### src/rtl/ifetch_pkg.sv
// Shared types and constants for the instruction fetch unit.
//   fetch_entry_t : one fetch-buffer entry, {pc, instr}
//   INSTR_BYTES   : PC increment between sequential fetches
package ifetch_pkg;

  localparam int unsigned INSTR_BYTES = 4;

  typedef struct packed {
    logic [31:0] pc;
    logic [31:0] instr;
  } fetch_entry_t;

endpackage

### src/rtl/fetch_fifo.sv
// Synchronous FIFO of fetch_entry_t used as the fetch buffer.
// Ports:
//   clk, rst_n   : clock, asynchronous active-low reset (storage clears to 0)
//   flush_i      : drop all entries; wins over push_i and pop_i
//   push_i       : write data_i at the tail (ignored when full without pop)
//   data_i       : entry to write
//   pop_i        : retire the head entry (ignored when empty)
//   head_o       : entry at the head; stale storage when empty
//   count_o      : number of valid entries
//   full_o       : count_o == DEPTH
//   empty_o      : count_o == 0
module fetch_fifo
  import ifetch_pkg::*;
#(
  parameter int unsigned DEPTH = 2
) (
  input  logic                       clk,
  input  logic                       rst_n,
  input  logic                       flush_i,
  input  logic                       push_i,
  input  fetch_entry_t               data_i,
  input  logic                       pop_i,
  output fetch_entry_t               head_o,
  output logic [$clog2(DEPTH+1)-1:0] count_o,
  output logic                       full_o,
  output logic                       empty_o
);

  localparam int unsigned PtrW = $clog2(DEPTH);
  localparam int unsigned CntW = $clog2(DEPTH + 1);

  fetch_entry_t    mem_q [DEPTH];
  logic [PtrW-1:0] wptr_q, wptr_d;
  logic [PtrW-1:0] rptr_q, rptr_d;
  logic [CntW-1:0] count_q, count_d;
  logic            do_push, do_pop;

  assign full_o  = (count_q == CntW'(DEPTH));
  assign empty_o = (count_q == '0);
  assign count_o = count_q;
  assign head_o  = mem_q[rptr_q];

  // A full FIFO accepts a push only alongside a pop.
  assign do_pop  = pop_i & ~empty_o;
  assign do_push = push_i & (~full_o | do_pop);

  always_comb begin
    wptr_d  = wptr_q;
    rptr_d  = rptr_q;
    count_d = count_q;
    if (flush_i) begin
      wptr_d  = '0;
      rptr_d  = '0;
      count_d = '0;
    end else begin
      // DEPTH is a power of two, so pointers wrap by natural overflow.
      if (do_push) wptr_d = wptr_q + PtrW'(1);
      if (do_pop)  rptr_d = rptr_q + PtrW'(1);
      count_d = count_q + CntW'(do_push) - CntW'(do_pop);
    end
  end

  always_ff @(posedge clk or negedge rst_n) begin
    if (!rst_n) begin
      wptr_q  <= '0;
      rptr_q  <= '0;
      count_q <= '0;
      for (int i = 0; i < DEPTH; i++) mem_q[i] <= '0;
    end else begin
      wptr_q  <= wptr_d;
      rptr_q  <= rptr_d;
      count_q <= count_d;
      if (!flush_i && do_push) mem_q[wptr_q] <= data_i;
    end
  end

endmodule

### src/rtl/ifetch.sv
// Instruction fetch unit. Owns the fetch PC, drives it to the combinational
// instruction memory every cycle, and buffers {pc, instr} for decode.
// Ports:
//   clk, rst_n        : clock, asynchronous active-low reset
//   imem_addr_o       : fetch PC (straight from the PC register)
//   imem_instr_i      : word returned for imem_addr_o in the same cycle
//   redirect_valid_i  : flush the buffer and restart fetch at redirect_pc_i
//   redirect_pc_i     : redirect target; low two bits are dropped
//   out_valid_o       : buffer head is valid
//   out_ready_i       : decode takes the head this cycle
//   out_instr_o       : instruction at the head
//   out_pc_o          : PC of out_instr_o
//   misaligned_o      : sticky, set by any redirect target with pc[1:0] != 0
module ifetch
  import ifetch_pkg::*;
#(
  parameter logic [31:0] RESET_PC   = 32'h0000_0000,
  parameter int unsigned FIFO_DEPTH = 2
) (
  input  logic        clk,
  input  logic        rst_n,
  output logic [31:0] imem_addr_o,
  input  logic [31:0] imem_instr_i,
  input  logic        redirect_valid_i,
  input  logic [31:0] redirect_pc_i,
  output logic        out_valid_o,
  input  logic        out_ready_i,
  output logic [31:0] out_instr_o,
  output logic [31:0] out_pc_o,
  output logic        misaligned_o
);

  localparam int unsigned CntW = $clog2(FIFO_DEPTH + 1);

  logic [31:0]     pc_q, pc_d;
  logic            misaligned_q, misaligned_d;
  logic            push, pop;
  logic            fifo_full, fifo_empty;
  logic [CntW-1:0] unused_count;
  fetch_entry_t    wr_entry, head;

  assign pop      = out_valid_o & out_ready_i;
  // Redirect wins: the word at the old PC is discarded, not buffered.
  assign push     = ~redirect_valid_i & (~fifo_full | pop);
  assign wr_entry = '{pc: pc_q, instr: imem_instr_i};

  always_comb begin
    pc_d         = pc_q;
    misaligned_d = misaligned_q;
    if (redirect_valid_i) begin
      pc_d         = {redirect_pc_i[31:2], 2'b00};
      misaligned_d = misaligned_q | (|redirect_pc_i[1:0]);
    end else if (push) begin
      pc_d = pc_q + 32'(INSTR_BYTES);
    end
  end

  always_ff @(posedge clk or negedge rst_n) begin
    if (!rst_n) begin
      pc_q         <= RESET_PC;
      misaligned_q <= 1'b0;
    end else begin
      pc_q         <= pc_d;
      misaligned_q <= misaligned_d;
    end
  end

  fetch_fifo #(
    .DEPTH (FIFO_DEPTH)
  ) u_fifo (
    .clk     (clk),
    .rst_n   (rst_n),
    .flush_i (redirect_valid_i),
    .push_i  (push),
    .data_i  (wr_entry),
    .pop_i   (pop),
    .head_o  (head),
    .count_o (unused_count),
    .full_o  (fifo_full),
    .empty_o (fifo_empty)
  );

  assign imem_addr_o  = pc_q;
  assign out_valid_o  = ~fifo_empty;
  assign out_instr_o  = head.instr;
  assign out_pc_o     = head.pc;
  assign misaligned_o = misaligned_q;

endmodule

### config.mk
export PLATFORM = ihp-sg13g2
export DESIGN_NAME = ifetch
export DESIGN_NICKNAME = d
export VERILOG_FILES = /design/src/rtl/ifetch_pkg.sv /design/src/rtl/fetch_fifo.sv /design/src/rtl/ifetch.sv
export SDC_FILE = /design/constraint.sdc
export NUM_CORES = 1
export LEC_CHECK = 0
export ABC_AREA = 1
export BUFFER_PORTS_ARGS = -buffer_cell sg13g2_buf_1
export CORE_ASPECT_RATIO = 1.5
export CORE_UTILIZATION = 35
export CTS_BUF_LIST = sg13g2_buf_16
export DETAILED_ROUTE_END_ITERATION = 16
export MAX_ROUTING_LAYER = Metal4
export PLACE_DENSITY = 0.57
export SYNTH_ARGS = -nofsm -noshare
export SYNTH_HDL_FRONTEND = slang
export SYNTH_SLANG_ARGS = --single-unit
### constraint.sdc
create_clock -name clk -period 2.7 [get_ports clk]
set_input_delay 0.135 -clock clk [delete_from_list [all_inputs] [get_ports clk]]
set_output_delay 0.135 -clock clk [all_outputs]
set_load 0.05 [all_outputs]
[Yosys cells after proc, flatten, opt, wreduce, memory -nomap -nowiden]
Cells that the tools add are included.
Storage, ports and cells
  register bits: 165
  bits in latches: 0
  bits in writable memories: 0
  ROM bits: 0
  input bits: 68
  output and inout bits: 98
  memories: 0
Cells by class
  add/sub/neg operators: 5
  $mul: 0
  divide/modulo/power cells: 0
  magnitude comparators: 3
  eq/ne operators: 1
  shifts and indexed selects: 0
  multiplexer cells: 13
  bitwise operators: 12
  reduce and logical (&&, ||, !) cells: 8
Operator list (count)
  $mux W64: 4
  $bwmux W128: 1
  $demux W64 S1: 1
  $mux W32: 2
  $add A32 B3 Y32 const B: 1
  $reduce_bool A2 Y1: 3
  $and A1 B1 Y1: 4
  $ge A2 B2 Y1 const B: 2
  $mux W1: 4
  $not A1 Y2: 2
  $not A1 Y1: 3
  $or A1 B1 Y1: 3
  $add A1 B1 Y1 const B: 2
  $add A2 B1 Y2: 1
  $eq A2 B2 Y1 const B: 1
  $logic_and A1 B1 Y1: 2
  $logic_not A2 Y1: 1
  $lt A2 B1 Y1 const B: 1
  $mux W2: 1
  $reduce_or A2 Y1: 1
  $sub A2 B1 Y2: 1
  $logic_not A1 Y1: 1

[Depth between registers and ports, before layout]
Gate-level depths: netlist of run 1.
  word-level depth: 9
  mapped depth: 14

[Modules after synthesis]
From an unflattened synthesis of run 1, not the netlist that was laid out.
Second synthesis, totals
  cells, all modules: 802
  area, all modules: 14090.0 µm²
Modules (own cells, without submodules)
  fetch_fifo: instances 1, cells an instance 589, area each 10937.2 µm², sequential area each 6466.5 µm²
  ifetch: instances 1, cells an instance 213, area each 3152.7 µm², sequential area each 1518.7 µm²

[Worst setup path before layout of run 1]
No wires, ideal clock.
  kind: reg-to-reg
  start point: register pc_q[5] (netlist: imem_addr_o[5])
  end point: register pc_q[28] (netlist: imem_addr_o[28])
  setup time: 0.129 ns
  data arrival time: 2.224 ns
  data required time: 2.571 ns
  path slack: 0.348 ns
  stages on the path, launching flop included: 14
  buffers on the path: 0
  clock period less this slack: 2.352 ns
  cells stage by stage: dfrbpq_1 inv_1 nor3_2 nand4_1 nor3_2 nand4_1 nor3_2 nand4_1 nor3_2 nand4_1 nor2_2 nand2_2 xnor2_1 o21ai_1
On the way
  word-level cells in the longest chain between the ends: 3
Ends and longest elaborated chain
  from (decl): RTL line ifetch.sv:35  | logic [31:0] pc_q, pc_d;
  from (signal assigned): RTL line ifetch.sv:63  | pc_q <= pc_d;
  $add A32 B3 Y32: RTL line ifetch.sv:54  | pc_d = pc_q + 32'(INSTR_BYTES);
  $mux W32: RTL line ifetch.sv:53  | end else if (push) begin
  $mux W32: RTL line ifetch.sv:50  | if (redirect_valid_i) begin
Every way passes these cells. The select of a mux whose other input is x is not followed.
A chain may end at the register's enable or synchronous reset.

[Worst setup path after layout of run 1]
  start point: register pc_q[3] (netlist: imem_addr_o[3])
  end point: register pc_q[28] (netlist: imem_addr_o[28])
Same word-level chain as after synthesis.

==> metrics, run 1 <==
hold crit path type in2reg; row count 62; pins over their fanout limit 1; Initial Util 35.7%; nets 1084; worst path cell trace nand2_2 -> nor3_2 -> nand4_1 -> nor3_2 -> nand4_1 -> nor3_2 -> nand4_1 -> buf_2 -> nor3_2 -> nand4_1 -> buf_4 -> nor2_2 -> nand2_2 -> xnor2_1 -> o21ai_1; Critical Path RT 2.86 ns; drt wl/cell 27.5 microns; largest net degree at the start of global routing 17; fin crit share 87.7%; clock latency on the worst-skew pair 0.29 ns; f_max 0.422 GHz; DP HPWL 21600 microns; Final WS setup 0.332 ns; CTS Sinks 159; Die W 194 microns; syn_area_per_cell 17.5 sq um; P&R area growth vs syn 28.6%; CTS clock-pin slew for the worst setup and hold paths 0.02 ns; RSZ-0062 raised after global routing false; Yosys warnings 1; first-pass GRT wire length 43700 microns; xor and xnor fraction of the mapped netlist area 0.879%; CP Class reg2reg; Setup Skew 0.00415 ns; sequential cell area fraction in the yosys report 58.9%; mux contribution to synthesized area 8.51%; startpoint types register; CTS tree built; Worst Hold Slack 0.0388 ns; die height 273 microns; status finished, violations left; Max Root-Sink Buffers 3; CTS HTree Levels 5; crit path max-delay cell type nand4_1; post-route insts no fill 1015; most frequent cells in the layout buf_1, nand2_1, dfrbpq_1, o21ai_1, inv_1; Post-DRT Antenna Nets 0; IO Count 166; Period minus WS final 2.37 ns; arrival time worst endpoint 2.53 ns; Vias/cell 5.89; CTS buffer count 49; Worst VDD drop 7.39 mV; max-cap check violation count 0; vias in the first global route 6578; mapped cell area 0.0132 sq mm; commonest non-fill, non-tap cell in the layout buf_1; root buffer cell buf_16; via count 5974; DRT Pass-1 Iters 4; Tapcells 0; Final Max Tran Viols 0; Worst-Margin Slew 0.296 ns; Pwr Density 506 mW/mm^2; final instance area 0.0170 sq mm; wirelength, routed 28000 microns; initial antenna violation count 0; setup TNS 0 ns; Starting DRT DRC Count 249; flops & latches, synth 159; routability cong. 0.649; Lkg Pwr 1370 nW; IO Port Bufs 161; all-layer global routing usage 9.91%; full die area 0.0529 sq mm; crit-path max FO 5; grt ovf 0; main combinational cell family by area after synthesis simple AND/OR/NAND/NOR gates; ratio of cells with drive above 1 in the final layout 6.70%; post-place setup slack 0.186 ns; CP endpoint kind register; synth unique cells 22; DRC 0; Post-Place Cells 963; slowest stage delay, CP 0.24 ns; Compound-Gate Fraction of Synth Area 12.0%; Setup Viol. Count Final 0; antenna diode count 0; final hold violation count 0; Slew headroom 88.2%; post-placement cell area 0.0147 sq mm; gate count of the mapped netlist 755; area share of and/or/nand/nor cells after synthesis 13.9%; violated checks fanout limit; Core ar. 0.0370 sq mm
==> state kept, by name, indices dropped and copies added, names as in the netlist <==
name and count:
u_fifo.mem_q 124, imem_addr_o 30, u_fifo.count_o 2, misaligned_o 1, u_fifo.rptr_q 1, u_fifo.wptr_q 1
==> cells in the mapped netlist <==
| cell | number | share of area, % |
|---|---|---|
| nand3b_1 | 2 | 0.19 |
| nand3_1 | 26 | 1.8 |
| nand2_2 | 3 | 0.25 |
| nor3_2 | 5 | 0.62 |
| tielo | 1 | 0.055 |
| nor2_1 | 10 | 0.55 |
| inv_2 | 1 | 0.055 |
| inv_1 | 74 | 3.0 |
| dfrbpq_1 | 159 | 59 |
| nand2_1 | 172 | 9.4 |
| a22oi_1 | 21 | 1.7 |
| a21oi_1 | 7 | 0.48 |
| and3_1 | 1 | 0.096 |
| nand2b_1 | 1 | 0.069 |
| nor2_2 | 1 | 0.082 |
| buf_1 | 47 | 2.6 |
| o21ai_1 | 143 | 9.8 |
| mux2_1 | 62 | 8.5 |
| xnor2_1 | 8 | 0.88 |
| nand4_1 | 4 | 0.33 |
| nor3_1 | 6 | 0.41 |
| and2_1 | 1 | 0.069 |
==> routing by layer <==
| metal | global-route usage (%) | wire [microns] | vias to the layer above |
|---|---|---|---|
| Metal5 | - | 0 | - |
| Metal4 | 0 | 256 | 0 |
| Metal3 | 11.7 | 12700 | 46 |
| Metal2 | 17.6 | 15000 | 2766 |
| Metal1 | - | - | 3162 |
==> cells by family (layout without fill, tap and decap cells) <==
family,after synthesis,after routing
AO/OA/AOI/OAI,171,171
other,1,4
multiplexers,62,62
XOR/XNOR,8,8
flip-flops,159,159
AND/OR/NAND/NOR,232,232
buffers and inverters,122,379
==> power breakdown <==
part           switching (mW)  internal (mW)
Combinational           0.814          0.352
Sequential              0.148           3.71
Clock                   0.941           2.63
Total                    1.90           6.69
==> timing repair <==
item / in CTS / in global routing
hold endpoints to repair: 0 / 0
gates resized for setup: 0 / 0
hold buffers: 0 / 0
endpoints found under the setup margin: 0 / 6
setup buffers: 0 / 2
==> final cells by class <==
type | instances | area [sq um]
clock buffer | 49 | 2220
clock inverter | 1 | 5.44
fill | 2186 | 20000
inverter | 75 | 410
multi-input combinational | 473 | 4670
sequential | 159 | 7790
tie | 4 | 29.0
timing repair buffer | 254 | 1870
==> per-stage QoR <==
stage                     total power, mW  utilization, %
after floorplan                      4.70               -
after global placement               5.05            39.8
after detailed placement             5.06            39.8
after CTS                            8.66            45.8
after global routing                 8.89            45.9
final                                8.59            45.9
==> worst max-delay path: cells and delay by family (launching register included) <==
family	cells	cell delay (ns)
buf+inv	2	0.23
compound gates	1	0.08
simple gates	11	1.62
xor+xnor	1	0.10
flops	1	0.21
==> worst paths after layout <==
| check | startpoint | end | slack [ns] | cells after the start |
|---|---|---|---|---|
| min in group asynchronous | rst_n | imem_addr_o[20]$_DFFE_PN0P_ | 0.23 | 1 |
| hold / removal | redirect_pc_i[16] | imem_addr_o[16]$_DFFE_PN0P_ | 0.04 | 3 |
| max in group asynchronous | rst_n | u_fifo.mem_q[71]$_DFFE_PN0P_ | 1.58 | 5 |
| hold reg to reg | misaligned_o$_DFFE_PN0P_ | misaligned_o$_DFFE_PN0P_ | 0.28 | 1 |
| setup reg to reg | imem_addr_o[3]$_DFFE_PN0P_ | imem_addr_o[28]$_DFFE_PN0P_ | 0.33 | 15 |
| setup / recovery | imem_addr_o[3]$_DFFE_PN0P_ | imem_addr_o[28]$_DFFE_PN0P_ | 0.33 | 15 |
Power figures use the tool's default switching activity.
==> run 2, diff against run 1 <==
--- a/config.mk
+++ b/config.mk
@@ -5,7 +5,6 @@
 export SDC_FILE = /design/constraint.sdc
 export NUM_CORES = 1
 export LEC_CHECK = 0
-export ABC_AREA = 1
 export BUFFER_PORTS_ARGS = -buffer_cell sg13g2_buf_1
 export CORE_ASPECT_RATIO = 1.5
 export CORE_UTILIZATION = 35
==> run 2 against run 1 <==
  * The flow still finishes with violations (fanout limit)
  * Global-route usage fell by 0.53 points
  * Utilization fell by 0.88 points
  * Cell count fell by 19%
  * Count of clock-buffer cells in the layout did not move
  * Clock skew rose by 0.0039 ns
  * Clock power barely moved
  * Total power rose by 5.3%
==> metrics, run 2 <==
status finished, violations left; violated checks fanout limit; max-cap check violation count 0; CP endpoint kind output port; Metal4 WL 98 microns; CP Class reg2out; commonest non-fill, non-tap cell in the layout buf_1; most frequent cells in the layout buf_1, mux2_1, dfrbpq_1, buf_16, nand2_1; IO Count 166; arrival time worst endpoint 1.57 ns; root buffer cell buf_16; full die area 0.0535 sq mm; nets 895; Post-Place Cells 760; RSZ-0062 raised after global routing false; grt ovf 0; wirelength, routed 26900 microns; setup bufs post-CTS 0; synth unique cells 30; Top Layer Used Metal4; flops & latches, synth 159; Yosys warnings 1; FILL cells 2135; setup TNS 0 ns; Starting DRT DRC Count 166; Min-Delay Path Depth 3; clock power share 39.3%; Post-DRT Antenna Nets 0; Finished Core Util 45.0%; antenna diode count 0; Critical Path Stages 4; sw frac 22.3%; first-pass GRT wire length 41400 microns; count leader, synth mux2_1; storage element area 0.00779 sq mm; DRT Pass-1 Iters 4; clock latency on the worst-skew pair 0.29 ns; Yosys top cell by area dfrbpq_1; Worst-Margin Slew 0.563 ns; via count 5048; ratio of cells with drive above 1 in the final layout 6.42%; commonest cells in the netlist mux2_1, dfrbpq_1, nand2_1, o21ai_1, xnor2_1; CP dominant cell by count buf_1; IO Port Bufs 161; P&R area growth vs syn 27.4%; Lkg Pwr 1450 nW; Worst VDD drop 4.99 mV; Seq pwr share 44.5%; main flop type after synthesis dfrbpq_1; Final Max Tran Viols 0; DRC 0; syn_area_per_cell 23.3 sq um; crit path max-delay cell type dfrbpq_1; mux contribution to synthesized area 24.8%; Metal3 WL 12900 microns; area share of and/or/nand/nor cells after synthesis 7.01%; Period minus WS final 1.70 ns; final hold violation count 0; pins over their fanout limit 1; CTS resizes 0; Core ar. 0.0380 sq mm; Tapcells 0; die height 275 microns; Die W 195 microns; cell internal pwr 7.03 mW; WL Metal2 13900 microns; initial antenna violation count 0; Tot Pwr 9.05 mW; hold buffer count at cts 14; CTS clock-pin slew for the worst setup and hold paths 0.02 ns; Biggest register u_fifo.mem_q; Vias/cell 6.11; Slew headroom 77.6%; worst path cell trace buf_1 -> buf_1 -> mux2_1 -> buf_1; hold crit path type in2reg; Worst path top cell family by delay buffers and inverters; switching power 2.02 mW; drt wl/cell 32.6 microns; gate count of the mapped netlist 575; Largest register FFs 124; CTS HTree Levels 5; Synth area leaders dfrbpq_1, mux2_1, xnor2_1; Worst Hold Slack 0.0182 ns; Compound-Gate Fraction of Synth Area 2.73%; cells on worst reg2reg path 5; CTS buffer count 49; multi-input logic area 0.00505 sq mm; Max Root-Sink Buffers 3; fin crit share 63.1%; startpoint types register; Setup Viol. Count Final 0; DP HPWL 20800 microns; all-layer global routing usage 9.38%; Critical Path RT 2.57 ns; Setup Skew 0.00803 ns; r2r setup slk 1.07 ns; mapped cell area 0.0134 sq mm; sequential cell area fraction in the yosys report 58.1%; post-route insts no fill 826; routability cong. 0.706; main combinational cell family by area after synthesis multiplexers; xor and xnor fraction of the mapped netlist area 3.14%; f_max 0.587 GHz; row count 63; Pwr Density 530 mW/mm^2; CTS Sinks 159; Comb pwr share 16.2%; CTS tree built; vias in the first global route 5774; crit-path max FO 8; Initial Util 35.3%; largest net degree at the start of global routing 17; slowest stage delay, CP 0.30 ns; Crit path buffers/inverters 3; post-synth top area share 58.1%
-- run 2: cell count changes after synthesis, sizes merged, moves of 6 or more --
cell / delta
nand2: -130
mux2: +121
o21ai: -109
inv: -67
a22oi: -20
nand3: -18
xnor2: +17
nor4: +14
a21oi: -6
-- run 2: path summary, 6_finish.rpt --
| kind | startpoint | endpoint |
|---|---|---|
| min in group asynchronous | rst_n | imem_addr_o[25]$_DFFE_PN0P_ |
| min | redirect_pc_i[23] | imem_addr_o[23]$_DFFE_PN0P_ |
| min reg2reg | u_fifo.mem_q[54]$_DFFE_PN0P_ | u_fifo.mem_q[54]$_DFFE_PN0P_ |
| max reg2reg | imem_addr_o[19]$_DFFE_PN0P_ | imem_addr_o[29]$_DFFE_PN0P_ |
| max | u_fifo.rptr_q$_DFFE_PN0P_ | out_pc_o[15] |
| max in group asynchronous | rst_n | u_fifo.mem_q[27]$_DFFE_PN0P_ |
-- run 2: layout make-up --
cell class              count  area share, %
repair buffers            248           11.4
clock inverters             1         0.0319
multi-input cells         357           29.5
clock buffers              49           13.0
inverters                   8          0.255
flip-flops and latches    159           45.6
tie cells                   4          0.170
-- run 2: worst min-delay path, cell delays in order --
cell     delay [ns]
buf_1          0.05
nand2_1        0.04
o21ai_1        0.04
-- run 2: power groups by stage --
stage / logic (mW) / registers [mW] / clock network, mW
floorplan: 1.09 / 4.04 / 0
global placement: 1.46 / 4.03 / 0
detailed placement: 1.47 / 4.05 / 0
CTS: 1.49 / 4.03 / 3.59
global route: 1.57 / 4.07 / 3.70
finish: 1.47 / 4.03 / 3.56
-- run 2: kinds of logic after synthesis --
logic type,Yosys count
xor+xnor,29
mux,183
flops,159
simple gates,106
other cells,1
compound gates,39
buf+inv,58
-- run 2: metrics by stage --
step | worst slack, ns | cell area (sq um)
3_5_place_dp | 1.11 | 14600
6_report | 0.997 | 17100
4_1_cts | 0.908 | 17100
2_1_floorplan | 1.28 | 13400
3_3_place_gp | 1.15 | 14600
5_1_grt | 0.820 | 17100
-- run 2: routing by layer --
layer	vias up	global-route usage, %
Metal5	-	-
Metal4	0	0
Metal3	27	11.4
Metal2	2378	16.1
Metal1	2643	-
==> run 3, diff against run 2 <==
--- a/config.mk
+++ b/config.mk
@@ -5,6 +5,7 @@
 export SDC_FILE = /design/constraint.sdc
 export NUM_CORES = 1
 export LEC_CHECK = 0
+export ABC_AREA = 1
 export BUFFER_PORTS_ARGS = -buffer_cell sg13g2_buf_1
 export CORE_ASPECT_RATIO = 1.5
 export CORE_UTILIZATION = 35
==> constraint.sdc (replaced) <==
create_clock -name clk -period 1.8 [get_ports clk]
set_input_delay 0.09 -clock clk [delete_from_list [all_inputs] [get_ports clk]]
set_output_delay 0.09 -clock clk [all_outputs]
set_load 0.05 [all_outputs]
==> run 3 against run 2 <==
  * The run ends with fanout limit, setup timing unresolved
  * Utilization up 4.5 points
  * Register-to-register slack worse by 1.3 ns
  * Cell count up 35%
  * Critical path depth up 12
  * Combinational power up 27%
  * Clock power up 49%
  * Worst hold slack better by 0.0052 ns
  * Flip-flop and latch count unchanged
  * Non-clock buffer count up 108
  * Sequential power up 43%
  * Critical endpoint is now imem_addr_o[30]$_DFFE_PN0P_
==> metrics, run 3 (synthesis results as in run 1) <==
most frequent cells in the layout buf_1, nand2_1, dfrbpq_1, o21ai_1, inv_1; Setup Skew 0.00487 ns; Post-DRT Antenna Nets 0; Tapcells 0; antenna diode count 0; IO Count 166; cell internal pwr 10.1 mW; CP Class reg2reg; CTS tree built; clock power share 41.0%; multi-input logic area 0.00468 sq mm; initial antenna violation count 0; full die area 0.0529 sq mm; Final Max Tran Viols 0; Biggest register u_fifo.mem_q; ratio of cells with drive above 1 in the final layout 7.95%; post-route insts no fill 1119; nets 1186; sw frac 21.9%; arrival time worst endpoint 2.22 ns; FILL cells 2102; root buffer cell buf_16; status finished, violations left; violated checks fanout limit, setup timing; Die W 194 microns; Largest register FFs 124; startpoint types register; DRC 0; Core ar. 0.0370 sq mm; Worst-Margin Slew 0.276 ns; vias in the first global route 6752; Final WS setup -0.253 ns; DRT Pass-1 Iters 4; Vias/cell 5.54; Post-Place Cells 1001; DP HPWL 21600 microns; Initial Util 35.7%; largest net degree at the start of global routing 17; Worst VDD drop 8.66 mV; crit-path max FO 4; CTS clock-pin slew for the worst setup and hold paths 0.02 ns; die height 273 microns; CP endpoint kind register; RSZ-0062 raised after global routing true; via count 6201; Max Root-Sink Buffers 3; P&R area growth vs syn 38.7%; final hold violation count 0; post-placement cell area 0.0151 sq mm; Slew headroom 89.0%; max-cap check violation count 0; fin crit share 114%; drt wl/cell 25.3 microns; Lkg Pwr 1310 nW; Seq pwr share 44.6%; wirelength, routed 28300 microns; final instance area 0.0183 sq mm; first-pass GRT wire length 44100 microns; Period minus WS final 2.05 ns; row count 62; Setup Viol. Count Final 9; grt ovf 0; commonest non-fill, non-tap cell in the layout buf_1; Critical Path RT 1.97 ns; IO Port Bufs 161; CTS HTree Levels 5; Comb pwr share 14.3%; clock latency on the worst-skew pair 0.29 ns; switching power 2.83 mW; CTS Sinks 159; Tot Pwr 13.0 mW; Worst Hold Slack 0.0234 ns; all-layer global routing usage 9.99%; hold crit path type in2reg; routability cong. 0.653; setup TNS -1.57 ns; storage element area 0.00780 sq mm; Starting DRT DRC Count 299; Pwr Density 707 mW/mm^2; f_max 0.487 GHz; pins over their fanout limit 1; CTS buffer count 49
## run 3: worst paths after layout
kind | from | endpoint | slack, ns | depth (start not counted)
max | imem_addr_o[2]$_DFFE_PN0P_ | imem_addr_o[30]$_DFFE_PN0P_ | -0.25 | 16
min | redirect_pc_i[5] | imem_addr_o[5]$_DFFE_PN0P_ | 0.02 | 3
max reg2reg | imem_addr_o[2]$_DFFE_PN0P_ | imem_addr_o[30]$_DFFE_PN0P_ | -0.25 | 16
min reg2reg | misaligned_o$_DFFE_PN0P_ | misaligned_o$_DFFE_PN0P_ | 0.28 | 1
max in group asynchronous | rst_n | u_fifo.mem_q[77]$_DFFE_PN0P_ | 1.01 | 4
min in group asynchronous | rst_n | imem_addr_o[25]$_DFFE_PN0P_ | 0.19 | 1
## run 3: power by group through the flow
stage	logic (mW)	clock network (mW)	registers, mW
after floorplan	1.18	0	5.87
after global placement	1.80	0	5.80
after detailed placement	1.81	0	5.82
after CTS	1.89	5.38	5.79
after global routing	2.02	5.55	5.84
final	1.86	5.32	5.78
## run 3: per-layer routing
metal | track usage, % | vias to the layer above | wire length (microns)
Metal5 | - | - | 0
Metal3 | 11.6 | 44 | 12500
Metal4 | 0.0414 | 0 | 252
Metal1 | - | 3353 | -
Metal2 | 17.9 | 2804 | 15500
## run 3: what timing repair did
action / in CTS / in global routing
endpoints found under the setup margin: 9 / 15
endpoints found under the hold margin: 83 / 0
gates resized for setup: 4 / 4
setup buffers: 20 / 2
pin swaps: 1 / 3
hold buffers: 52 / 0
## run 3: final cells by class
| type | instances | share of cell area, % |
|---|---|---|
| clock inverter | 3 | 0.0891 |
| multi-input combinational | 473 | 25.5 |
| clock buffer | 49 | 12.1 |
| tie | 4 | 0.158 |
| inverter | 75 | 2.27 |
| sequential | 159 | 42.6 |
| timing repair buffer | 356 | 17.3 |
## run 3: metrics by stage
stage	setup WS [ns]	utilization, %
floorplan	-0.448	-
global placement	-0.263	40.8
finish	-0.253	49.5
global route	-0.484	49.5
detailed placement	-0.285	40.8
CTS	-0.271	49.6
## run 3: critical path, cell delays in order (launching register included)
cell,delay (ns)
dfrbpq_2,0.18
nand2_2,0.06
nor3_2,0.09
nand4_1,0.19
nor3_2,0.12
nand4_1,0.17
nor3_2,0.15
nand4_1,0.18
buf_2,0.13
nor3_2,0.10
nand4_1,0.12
buf_4,0.12
nor3_2,0.13
inv_1,0.07
nand2_1,0.04
nand3_1,0.07
nand2_1,0.04
